`config.mk`:
```
export PLATFORM = asap7
export DESIGN_NAME = ifetch_queue
export DESIGN_NICKNAME = d
export VERILOG_FILES = /design/src/rtl/ifq_pkg.sv /design/src/rtl/ifq_fifo.sv /design/src/rtl/ifetch_queue.sv
export SDC_FILE = /design/constraint.sdc
export NUM_CORES = 1
export LEC_CHECK = 0
export BUFFER_PORTS_ARGS = -buffer_cell BUFx3_ASAP7_75t_R
export CORE_ASPECT_RATIO = 0.75
export CORE_MARGIN = 2
export CORE_UTILIZATION = 35
export CORNER = BC
export CTS_CLUSTER_DIAMETER = 30
export DETAILED_ROUTE_END_ITERATION = 16
export MAX_ROUTING_LAYER = M5
export SLEW_MARGIN = 20
export SYNTH_ARGS = -nofsm -noshare
export SYNTH_HDL_FRONTEND = slang
export SYNTH_HIERARCHICAL = 1
export SYNTH_MINIMUM_KEEP_SIZE = 0
export SYNTH_SLANG_ARGS = --single-unit
```
`constraint.sdc`:
```
# times in ps, capacitances in fF
create_clock -name clk -period 390 [get_ports clk]
set_input_delay 97.5 -clock clk [delete_from_list [all_inputs] [get_ports clk]]
set_output_delay 97.5 -clock clk [all_outputs]
set_load 0.5 [all_outputs]
```
`src/rtl/ifq_pkg.sv`:
```
// Shared widths and entry layout for the instruction-fetch prefetch queue.
package ifq_pkg;
    localparam int IFQ_ADDR_W  = 8;
    localparam int IFQ_INST_W  = 16;
    localparam int IFQ_DEPTH   = 4;
    localparam int IFQ_PTR_W   = $clog2(IFQ_DEPTH);
    localparam int IFQ_ENTRY_W = IFQ_INST_W + IFQ_ADDR_W;

    // Queue entry: instruction in the MSBs, next PC below it.
    typedef struct packed {
        logic [IFQ_INST_W-1:0] inst;
        logic [IFQ_ADDR_W-1:0] new_pc;
    } ifq_entry_t;
endpackage

```
`src/rtl/ifq_fifo.sv`:
```
// Circular entry store for the fetch queue: storage, wrapping pointers, occupancy count.
module ifq_fifo
    import ifq_pkg::*;
#(
    parameter int DEPTH = IFQ_DEPTH,
    parameter int W     = IFQ_ENTRY_W,
    parameter int PTR_W = $clog2(DEPTH)
) (
    input  logic             clk,
    input  logic             clr,
    input  logic             push,
    input  logic             pop,
    input  logic             flush,
    input  logic [W-1:0]     din,
    output logic [W-1:0]     dout,
    output logic [PTR_W:0]   count,
    output logic             empty,
    output logic             full
);
    logic [W-1:0]     mem [DEPTH];
    logic [PTR_W-1:0] rptr, wptr;
    logic             do_push, do_pop;

    assign empty   = (count == '0);
    assign full    = (count == (PTR_W+1)'(DEPTH));
    // A push into a full queue is only accepted when the head leaves in the same cycle.
    assign do_pop  = pop && !empty;
    assign do_push = push && (!full || do_pop);
    assign dout    = empty ? '0 : mem[rptr];

    always_ff @(posedge clk) begin
        if (do_push && !flush)
            mem[wptr] <= din;
    end

    always_ff @(posedge clk or posedge clr) begin
        if (clr) begin
            rptr  <= '0;
            wptr  <= '0;
            count <= '0;
        end else if (flush) begin
            rptr  <= '0;
            wptr  <= '0;
            count <= '0;
        end else begin
            if (do_push) wptr <= wptr + PTR_W'(1);
            if (do_pop)  rptr <= rptr + PTR_W'(1);
            if (do_push && !do_pop)      count <= count + (PTR_W+1)'(1);
            else if (do_pop && !do_push) count <= count - (PTR_W+1)'(1);
        end
    end
endmodule

```
`src/rtl/ifetch_queue.sv`:
```
// Fetch front end: PC/issue credit, one-deep in-flight tracking, branch redirect, prefetch queue.
// IFQ_BYPASS_EN: forward an arriving response straight to the head when the queue is empty.
module ifetch_queue
    import ifq_pkg::*;
#(
    parameter int ADDR_W = IFQ_ADDR_W,
    parameter int INST_W = IFQ_INST_W,
    parameter int DEPTH  = IFQ_DEPTH
) (
    input  logic              clk,
    input  logic              clr,
    input  logic              iBrTaken,
    input  logic [ADDR_W-1:0] iBrDir,
    output logic              oImemReq,
    output logic [ADDR_W-1:0] oImemAddr,
    input  logic [INST_W-1:0] iImemData,
    output logic              oValid,
    output logic [INST_W-1:0] oInst,
    output logic [ADDR_W-1:0] oNewPc,
    input  logic              iReady
);
    localparam int PW = $clog2(DEPTH);
    localparam int EW = INST_W + ADDR_W;

    logic [ADDR_W-1:0] pc, tag;
    logic              inflight;
    logic [PW:0]       count;
    logic [PW+1:0]     credit;
    logic              empty, full;
    logic [EW-1:0]     din, dout;
    logic              issue, resp, push, pop;

    // Credit ignores a same-cycle pop so issue never depends on iReady.
    assign credit = {1'b0, count} + (PW+2)'(inflight);
    assign issue  = !clr && !iBrTaken && !full && (credit < (PW+2)'(DEPTH));
    assign resp   = inflight && !iBrTaken;
    assign din    = {iImemData, tag + ADDR_W'(1)};

    assign oImemReq  = issue;
    assign oImemAddr = pc;

`ifdef IFQ_BYPASS_EN
    logic byp;
    assign byp    = empty && resp;
    assign push   = resp && !(empty && iReady);
    assign pop    = !empty && iReady && !iBrTaken;
    assign oValid = !empty || byp;
    assign {oInst, oNewPc} = !empty ? dout : (byp ? din : '0);
`else
    assign push   = resp;
    assign pop    = !empty && iReady && !iBrTaken;
    assign oValid = !empty;
    assign {oInst, oNewPc} = dout;
`endif

    ifq_fifo #(.DEPTH(DEPTH), .W(EW)) u_fifo (
        .clk   (clk),
        .clr   (clr),
        .push  (push),
        .pop   (pop),
        .flush (iBrTaken),
        .din   (din),
        .dout  (dout),
        .count (count),
        .empty (empty),
        .full  (full)
    );

    always_ff @(posedge clk or posedge clr) begin
        if (clr) begin
            pc       <= '0;
            tag      <= '0;
            inflight <= 1'b0;
        end else begin
            inflight <= issue;
            if (iBrTaken) begin
                pc <= iBrDir;
            end else if (issue) begin
                pc  <= pc + ADDR_W'(1);
                tag <= pc;
            end
        end
    end
endmodule

```
# After elaboration in Yosys (flattened, before gate mapping)
# Memories as Yosys holds them, arrays and structs flattened.
# Index checks and enable logic that the tools add are counted.
[op_classes] addsub=7 reduce_logical=24 n_bitwise=1 order_cmp=1 eq_ne=1 n_mux=12
[ops] op="2-to-1 mux 24 bit" n=1
[ops] op="adder 8 x 1 -> 8 bit (second input constant)" n=2
[ops] op="2-to-1 mux 8 bit" n=2
[ops] op="logical AND 1 bit" n=11
[ops] op="2-to-1 mux 3 bit" n=3
[ops] op="2-to-1 mux 2 bit" n=4
[ops] op="zero test 1 bit" n=6
[ops] op="nonzero test 2 bit" n=3
[ops] op="adder 2 x 1 -> 2 bit (second input constant)" n=2
[ops] op="adder 3 x 1 -> 4 bit" n=1
[ops] op="less-than comparator 4 x 3 -> 1 bit (second input constant)" n=1
[ops] op="adder 3 x 1 -> 3 bit (second input constant)" n=1
[ops] op="equality test 3 bit (second input constant)" n=1
[ops] op="zero test 3 bit" n=1
[ops] op="nonzero test 3 bit" n=1
[ops] op="subtractor 3 x 1 -> 3 bit (second input constant)" n=1
[ops] op="2-to-1 mux 1 bit" n=2
[ops] op="AND reduction 2 bit" n=1
[ops] op="logical OR 1 bit" n=1
[ops] op="inverter 1 bit" n=1
[totals] inputBits=28 ff_bits=24 ram_bits=96 word_cells=53 output_inout_bits=34 mem_count=1
[memory_table] name="u_fifo.mem" words=4 width=24 read_ports=1 rd_clocked_by_memory_dff=0 write_ports=1 line="ifq_fifo.sv:20" source="logic [W-1:0] mem [DEPTH];"

# Longest topological paths before layout
# Gate-level depths: netlist of run 1.
[depth] word_depth=12 ltp_mapped=11

# By module
# Netlist of run 1, hierarchy kept.
[by_module_without_submodules] mod="ifq_fifo" n_inst=1 cells_each=611 area_per_inst_um2=73.425
[by_module_without_submodules] mod="ifetch_queue" n_inst=1 cells_each=99 area_per_inst_um2=14.099

# Worst setup path after synthesis of run 1
# OpenSTA, ideal clock, no wires.
[synth_path] kind="in2reg" from="input port iBrTaken" to="memory u_fifo/mem[3][10] (netlist name)" setup_slack_ps=109.6 t_required_ps=374.9 stages=8 t_arrival_ps=265.3 path_cell_list="BUFx2 INVx1 AND3x1 INVx1 AND4x2 BUFx2 OR3x1 OA21x2"
[synth_via] elab_chain_len=8 word_cells_on_any_way=9
[synth_rtl] element="start: declaration" line="ifetch_queue.sv:12" source="input logic iBrTaken,"
[synth_rtl] element="zero test 1 bit" line="ifetch_queue.sv:51" source="assign pop = !empty && iReady && !iBrTaken;"
[synth_rtl] element="logical AND 1 bit" line="ifetch_queue.sv:51"
[synth_rtl] element="via pop" line="ifetch_queue.sv:31" source="logic issue, resp, push, pop;"
[synth_rtl] element="logical AND 1 bit" line="ifq_fifo.sv:27" source="assign do_pop = pop && !empty;"
[synth_rtl] element="logical OR 1 bit" line="ifq_fifo.sv:28" source="assign do_push = push && (!full || do_pop);"
[synth_rtl] element="logical AND 1 bit" line="ifq_fifo.sv:28"
[synth_rtl] element="logical AND 1 bit" line="ifq_fifo.sv:32" source="if (do_push && !flush)"
[synth_rtl] element="2-to-1 mux 1 bit" line="ifq_fifo.sv:32"
[synth_rtl] element="2-to-1 mux 1 bit (implied by the code)" line="ifq_fifo.sv:33" source="mem[wptr] <= din;"
[synth_rtl] element="end: declaration" line="ifq_fifo.sv:20"
# The timed path passes the listed nets, and every way through them passes these cells.

# Worst setup path after layout of run 1
[layout_path] from="register u_fifo.count[2]" to="output port oImemReq"
[layout_via] elab_chain_len=4 word_cells_on_any_way=6
[layout_rtl] element="start: declaration" line="ifq_fifo.sv:16" source="output logic [PTR_W:0] count,"
[layout_rtl] element="start signal: assignment" line="ifq_fifo.sv:48" source="if (do_push && !do_pop) count <= count + (PTR_W+1)'(1);"
[layout_rtl] element="start signal: assignment" line="ifq_fifo.sv:49" source="else if (do_pop && !do_push) count <= count - (PTR_W+1)'(1);"
[layout_rtl] element="equality test 3 bit" line="ifq_fifo.sv:25" source="assign full = (count == (PTR_W+1)'(DEPTH));"
[layout_rtl] element="via full" line="ifetch_queue.sv:29" source="logic empty, full;"
[layout_rtl] element="zero test 1 bit" line="ifetch_queue.sv:35" source="assign issue = !clr && !iBrTaken && !full && (credit < (PW+2)'(DEPTH));"
[layout_rtl] element="logical AND 1 bit (2 in a row)" line="ifetch_queue.sv:35"
[layout_rtl] element="end: declaration" line="ifetch_queue.sv:14" source="output logic oImemReq,"
# The timed path passes the listed nets, and every way through them passes these cells.

==> results.cfg, run 1 <==
[critical_path]
worstPathCellList = INVx3 > AND3x1 > OR4x1 > AO21x2 > INVx3 > BUFx3
r2r_slack_ps = 86
critPathKind = reg -> out
path_max_fanout = 16
startpoint_type = flip-flop
critical_path_buf_inv_count = 3
arrival_ps = 264
worstPathRequired_ps = 293
slowest_stage = DFFASRHQNx1
end_kind = output port
r2r_cells = 9
slowest_delay_ps = 64
crit_family = flip-flops
reg2reg_from = u_fifo/count[2]
reg2reg_to = u_fifo/mem[3][12]
crit_top_cell = INVx3

[sta]
slew-limit-headroom = 0.607
fmax_ghz = 2.76
hold_violations = 0
finalCritPeriodShare = 0.928
skew_ps = 3.87
rsz0062_at_grt = no
layout_min_cycle_time_ps = 362
setup_violations = 0
drv_slew = 0
tightest_slew_ps = 126
fin_tns_setup_ps = 0

[clocking]
cts_buffer_depth = 2
cts_root_buffer = BUFx4
clk_pin_slew_ps = 11
post-cts-setup-buffers = 0
clkLatencyLatePin_ps = 62
cts_buffers = 17
cts_tree = built
htreeDepth = 4
cts.sinks = 120
ctsResizeCount = 0
hold_buffers = 0

[grt]
grt_max_degree = 71
grt_pass1_wl_um = 2990
grt.total_usage = 0.0766
grt_overflow = 0
first_global_vias = 5586

[final_layout]
layout_commonest_cell = INVx1
layout_common_cells = INVx1 (120), DFFHQNx1 (96), AND3x1 (78)
finalNonFillerCells = 889
syn_to_final_growth_pct = 14.4
drive_gt1_frac = 0.326
nNetsFinal = 804
utilization = 0.407
antenna_cells = 0

[floorplanning]
die_height_um = 17.7
ioPinCount = 62
dieArea_um2 = 394
fp-row-count = 50
initial_core_util = 0.356
die_w_um = 22.3
core_area_um2 = 246

[drt]
vias = 6206
remaining_drc_errors = 0
wire_per_inst_um = 2.15
viasPerCell = 6.98
drt-initial-drc-count = 133
first_pass_iters = 4
drtAntennaViolNets = 0
drt_wl_total_um = 1910

[synth]
synth_cell_types = 38
synthCells = 710
synth_xor_area_frac = 0.0167
synth_fa_ha_area_frac = 0
syn_avg_cell_area_um2 = 0.123
synth_top_flop_cell = DFFHQNx1
yosysSeqAreaShare = 0.424
syn-cell-area_um2 = 87.5
ys_ff_latch = 120
synth_comb_area_leader = compound AO/OA/AOI/OAI gates
ys_warn_count = 33
synth_simple_gate_area_frac = 0.203
async_reset_ff_frac = 0.200
synth_compound_area_frac = 0.241

[power]
power.density_nw_per_um2 = 14200
p_leak_nw = 64.7
ir_worst_vdd_uv = 3600

[flow_run]
drv_cap = 0

[outcome]
status = finished, final reports clean

[placement]
io_buffer_count = 61
dp_hpwl_um = 1200
globalplace.congestion = 0.565
dp.cells = 857

[hold_path]
hold_path.class = reg -> reg
hold_path_startpoint = tag[7]
min_path_cells = 1
min_to = tag[7]
[cell type report]
type / count / area [µm²]
fill: 1198 / 146
multi-input combinational: 413 / 40.3
sequential: 120 / 37.1
timing repair buffer: 75 / 6.74
clock buffer: 26 / 5.93
inverter: 125 / 5.63
tap: 100 / 2.92
tie: 24 / 1.05
clock inverter: 6 / 0.452
[metal layers]
metal	track usage	wire, µm
M2	0.149	876
M5	0.0158	47
M3	0.101	817
M7	-	0
M4	0.0234	165
M6	-	0
[worst max path at each step]
stage                                   end  cells past startpoint  slack, ps            start
after floorplan           u_fifo/mem[3][10]                      8        110         iBrTaken
after global placement             oImemReq                      5         62         iBrTaken
after detailed placement           oImemReq                      5         62         iBrTaken
after CTS                          oImemReq                      6         31  u_fifo/count[2]
after global routing               oImemReq                      6         18  u_fifo/count[2]
final                              oImemReq                      6         28  u_fifo/count[2]
[report_power, final]
group          total, mW  internal (mW)  switching [mW]
clock              0.651          0.438           0.213
sequential         0.571          0.532          0.0383
combinational      0.202          0.117          0.0854
[metrics by stage]
| step | power (mW) | hold slack [ps] | setup WS (ps) | area (µm²) |
|---|---|---|---|---|
| 2_1_floorplan | 0.750 | 39.5 | 110 | 88.5 |
| 3_3_place_gp | 0.784 | 41.9 | 62.3 | 93.7 |
| 5_1_grt | 1.46 | 42.3 | 18.0 | 100 |
| 4_1_cts | 1.43 | 42.3 | 30.9 | 100 |
| 3_5_place_dp | 0.785 | 42.0 | 62.0 | 93.7 |
| 6_report | 1.42 | 42.9 | 28.1 | 100 |
[synth_stat cells (2+ instances only)]
master / count / area [µm²]
INVx1: 120 / 5.25
DFFHQNx1: 96 / 28.0
AND3x1: 78 / 6.82
AO21x1: 69 / 6.04
NAND2x1: 56 / 4.90
OA21x2: 54 / 5.51
OA211x2: 48 / 5.60
OR3x1: 35 / 3.06
BUFx2: 33 / 2.41
DFFASRHQNx1: 24 / 9.10
AO21x2: 16 / 1.63
AND2x2: 10 / 0.875
BUFx6f: 9 / 1.31
BUFx3: 8 / 0.700
XOR2x2: 6 / 0.962
AND4x1: 5 / 0.510
AOI21x1: 5 / 0.583
NOR2x1: 5 / 0.437
OAI21x1: 4 / 0.467
AO32x1: 3 / 0.350
INVx3: 3 / 0.219
OR4x1: 3 / 0.306
AO221x1: 2 / 0.292
AO222x2: 2 / 0.350
TIEHIx1: 2 / 0.0875
XNOR2x2: 2 / 0.321
[worst reg2reg max path, delay by kind of cell, from the launching register on]
| kind | cells | stage delay [ps] |
|---|---|---|
| AO/OA/AOI/OAI | 1 | 36 |
| buffers and inverters | 4 | 54 |
| flip-flops | 1 | 64 |
| AND/OR/NAND/NOR | 4 | 146 |
[kinds of logic (layout without fill, tap and decap cells)]
group                  after synthesis  in the layout
AO/OA/AOI/OAI                      205            205
AND/OR/NAND/NOR                    199            199
buffers and inverters              175            232
flip-flops                         120            120
XOR/XNOR                             9              9
other                                2             24
[registers in the layout (all words and copies together), names as in the netlist]
name / count
u_fifo/mem: 96
inflight: 1
u_fifo/wptr: 2
tag: 8
u_fifo/rptr: 2
u_fifo/count: 3
oImemAddr: 8
Power figures use the tool's default switching activity.
==> inputs of run 2 (changes only) <==
- CORE_UTILIZATION: 35 -> 24
==> results.cfg, run 2 (synthesis gave the netlist of run 1 again) <==
[outcome]
status = finished, final reports clean

[grt]
grt_pass1_wl_um = 2990
grt_overflow = 0
first_global_vias = 5453
grt.total_usage = 0.0575
grt_max_degree = 57

[critical_path]
path_max_fanout = 16
critPathKind = reg -> out
crit_top_cell = INVx3
arrival_ps = 259
worstPathRequired_ps = 293
critical_path_buf_inv_count = 3
crit_family = flip-flops
slowest_delay_ps = 63
worstPathCellList = INVx3 > AND3x1 > OR4x1 > AO21x2 > INVx3 > BUFx3
end_kind = output port
slowest_stage = DFFASRHQNx1
startpoint_type = flip-flop

[floorplanning]
die_w_um = 26.1
fp-row-count = 60
die_height_um = 20.5
initial_core_util = 0.246
dieArea_um2 = 535
ioPinCount = 62
core_area_um2 = 356

[power]
p_int_mw = 1.17
power.density_nw_per_um2 = 15000
p_leak_nw = 65.5
combPwrFrac = 0.133
power_frac_seq = 0.375
ir_worst_vdd_uv = 6500
swShare = 0.233
power_switching_uw = 356
p_clk_frac = 0.492

[hold_path]
hold_path.class = reg -> reg

[clocking]
cts_tree = built
ctsResizeCount = 0
cts_buffer_depth = 2
cts_buffers = 17
htreeDepth = 4
cts_root_buffer = BUFx8
clkLatencyLatePin_ps = 59
hold_buffers = 0
clk_pin_slew_ps = 9
post-cts-setup-buffers = 0
cts.sinks = 120

[drt]
drtAntennaViolNets = 0
wl_m4_um = 191
wl_m2_um = 911
drt-initial-drc-count = 220
first_pass_iters = 4
remaining_drc_errors = 0
vias = 6246
dr_wl_m3_um = 837
drt_wl_total_um = 1980
wire_per_inst_um = 2.19
viasPerCell = 6.88

[sta]
slew-limit-headroom = 0.565
setup_violations = 0
fmax_ghz = 2.81
fin_tns_setup_ps = 0
tightest_slew_ps = 139
layout_min_cycle_time_ps = 356
rsz0062_at_grt = no
skew_ps = 4.78
hold_violations = 0
whs_ps = 43.0
finalCritPeriodShare = 0.914
drv_slew = 0

[final_layout]
top_register = u_fifo/mem
fill_cells = 1586
final_cell_area_um2 = 102
largest_reg_flops = 96
syn_to_final_growth_pct = 16.1
antenna_cells = 0
nNetsFinal = 804
drive_gt1_frac = 0.325
layout_common_cells = INVx1 (120), DFFHQNx1 (96), AND3x1 (78)
regArea_um2 = 37.1
multi_input_area_um2 = 40.3
layout_commonest_cell = INVx1

[placement]
globalplace.congestion = 0.570
place_area_um2 = 94.1
dp_hpwl_um = 1270
io_buffer_count = 61

[flow_run]
drv_cap = 0
run 2: changes by cell type in the layout (fill, tap and decap cells not counted):
cell     delta
BUFx24      -2
BUFx3       +3
INVx2       -1
BUFx10     -16
INVx5       -1
BUFx2       +1
BUFx16f    +16
BUFx8       +1
BUFx12      -1
BUFx4f      +3
BUFx4       -1
BUFx6f      -3
run 2: power by group through the flow:
stage / clock (mW) / combinational, mW / sequential (mW)
global placement: 0 / 0.202 / 0.583
detailed placement: 0 / 0.202 / 0.583
CTS: 0.759 / 0.203 / 0.572
floorplan: 0 / 0.170 / 0.579
global route: 0.777 / 0.214 / 0.574
finish: 0.752 / 0.204 / 0.572
run 2: final cells by class:
class                      instances  share of cell area
sequential                       120               0.365
inverter                         125              0.0554
clock buffer                      27              0.0707
tie                               24              0.0103
clock inverter                     4             0.00287
timing repair buffer              75              0.0646
tap                              120              0.0344
multi-input combinational        413               0.397
run 2: stage by stage:
| stage | cells | utilization | total power [mW] | setup WS, ps |
|---|---|---|---|---|
| detailed placement | 877 | 0.264 | 0.785 | 59.1 |
| finish | 908 | 0.285 | 1.53 | 33.7 |
| global route | 908 | 0.285 | 1.57 | 24.7 |
| CTS | 908 | 0.285 | 1.53 | 35.0 |
| global placement | 877 | 0.264 | 0.784 | 59.3 |
| floorplan | 732 | - | 0.750 | 110 |
run 2: path summary, 6_finish.rpt:
path / cells past startpoint / slack, ps / startpoint / end
setup / recovery: 6 / 34 / u_fifo/count[2] / oImemReq
hold reg to reg: 1 / 43 / tag[7] / tag[7]
setup reg to reg: 9 / 76 / u_fifo/count[1] / u_fifo/mem[3][21]
max in group asynchronous: 2 / 302 / clr / tag[7]
min in group asynchronous: 2 / 51 / clr / u_fifo/count[0]
hold / removal: 1 / 43 / tag[7] / tag[7]
run 2: worst reg2reg max path: stages, from the launching register on:
cell	delay, ps
DFFASRHQNx1	65
INVx5	11
OR3x2	29
INVx3	8
INVx1	9
AND3x1	26
INVx1	24
AND4x2	51
NOR2x2	47
OA21x2	40
run 2: routing by layer:
metal,part of all wire,GRT usage
M7,0,-
M6,0,-
M5,0.022,0.0116
M4,0.096,0.0226
M3,0.42,0.0729
M2,0.46,0.112
==> inputs of run 3 (changes only) <==
- CORE_UTILIZATION: 24 -> 25
==> results.cfg, run 3 (synthesis gave the netlist of run 1 again) <==
[grt]
grt_max_degree = 59
grt.total_usage = 0.0598
grt_pass1_wl_um = 2980
grt_overflow = 0
first_global_vias = 5554

[sta]
drv_slew = 0
fin_tns_setup_ps = 0
fmax_ghz = 2.63
layout_min_cycle_time_ps = 381
hold_violations = 0
tightest_slew_ps = 128
finalCritPeriodShare = 0.976
skew_ps = 7.58
setup_violations = 0
worst_slack_ps = 9.45
rsz0062_at_grt = no
slew-limit-headroom = 0.599

[floorplanning]
die_w_um = 25.6
die_height_um = 20.2
core_area_um2 = 343
initial_core_util = 0.255
dieArea_um2 = 517
fp-row-count = 59
ioPinCount = 62

[critical_path]
reg2reg_from = u_fifo/count[2]
path_max_fanout = 58
r2r_slack_ps = 85
reg2reg_to = u_fifo/mem[3][8]
end_kind = output port
arrival_ps = 283
startpoint_type = flip-flop
critical_path.startpoint = u_fifo/rptr[0]
r2r_cells = 9
critPathKind = reg -> out
worstPathRequired_ps = 293

[clocking]
htreeDepth = 4
cts_tree = built
cts_root_buffer = BUFx8
cts_buffers = 17
ctsResizeCount = 0
post-cts-setup-buffers = 0
cts_buffer_depth = 2
hold_buffers = 0
clk_pin_slew_ps = 9
cts.sinks = 120
clkLatencyLatePin_ps = 59

[final_layout]
antenna_cells = 0
nNetsFinal = 806
drive_gt1_frac = 0.327
layout_common_cells = INVx1 (120), DFFHQNx1 (96), AND3x1 (78)
regArea_um2 = 37.1
largest_reg_flops = 96
fill_cells = 1551
multi_input_area_um2 = 40.3
syn_to_final_growth_pct = 16.5
top_register = u_fifo/mem
layout_commonest_cell = INVx1

[drt]
vias = 6213
drt_wl_total_um = 1970
wire_per_inst_um = 2.17
drt-initial-drc-count = 176
viasPerCell = 6.84
drtAntennaViolNets = 0
first_pass_iters = 4
remaining_drc_errors = 0

[power]
power.density_nw_per_um2 = 14900
ir_worst_vdd_uv = 6560
p_leak_nw = 66.6

[hold_path]
min_to = tag[7]
hold_path_startpoint = tag[7]
min_path_cells = 1
hold_path.class = reg -> reg

[placement]
io_buffer_count = 61
globalplace.congestion = 0.579
dp_hpwl_um = 1290
pre_cts_ws_ps = 60.4

[outcome]
status = finished, final reports clean

[flow_run]
drv_cap = 0
[run 3: cell count changes in the layout (fill, tap and decap cells not counted), sizes merged]
cell,before,now
BUF,102,105
INV,129,128
[run 3: per-layer routing]
metal / global-route usage / routed length (µm) / up-vias / share of wire
M7: - / 0 / - / 0
M6: - / 0 / 0 / 0
M5: 0.0109 / 46 / 0 / 0.023
M4: 0.0235 / 191 / 44 / 0.097
M3: 0.0775 / 827 / 320 / 0.42
M2: 0.115 / 902 / 3366 / 0.46
M1: - / - / 2483 / -
[run 3: cell type report]
type                            count  share of cell area
Multi-Input combinational cell    413               0.395
Sequential cell                   120               0.364
Clock buffer                       28              0.0697
Timing Repair Buffer               77              0.0695
Inverter                          125              0.0552
Tap cell                          118              0.0338
Tie cell                           24              0.0103
Clock inverter                      3             0.00243
[run 3: how the worst max path moves through the flow]
stage	end	slack (ps)
5_1_grt	oNewPc[4]	4
3_5_place_dp	oImemReq	60
6_report	oInst[6]	9
3_3_place_gp	oImemReq	61
4_1_cts	oNewPc[4]	15
2_1_floorplan	u_fifo/mem[3][10]	110
[run 3: critical path, stage by stage (launching register included)]
cell and delay [ps]:
DFFASRHQNx1 78, BUFx24 40, NAND2x1 24, OA211x2 23
OA21x2 16, BUFx3 12
[run 3: where the power goes]
part | internal [mW] | switching, mW | total, mW
logic | 0.117 | 0.0864 | 0.203
clock network | 0.512 | 0.231 | 0.743
registers | 0.534 | 0.0379 | 0.572
[run 3: through the flow]
step	hold slack [ps]	std cells	util	cell area [µm²]	power, mW
finish	42.3	908	0.297	102	1.52
CTS	42.2	908	0.297	102	1.52
global placement	42.0	877	0.276	94.6	0.784
global route	43.6	908	0.297	102	1.55
floorplan	39.5	732	-	88.5	0.750
detailed placement	42.0	877	0.276	94.6	0.785
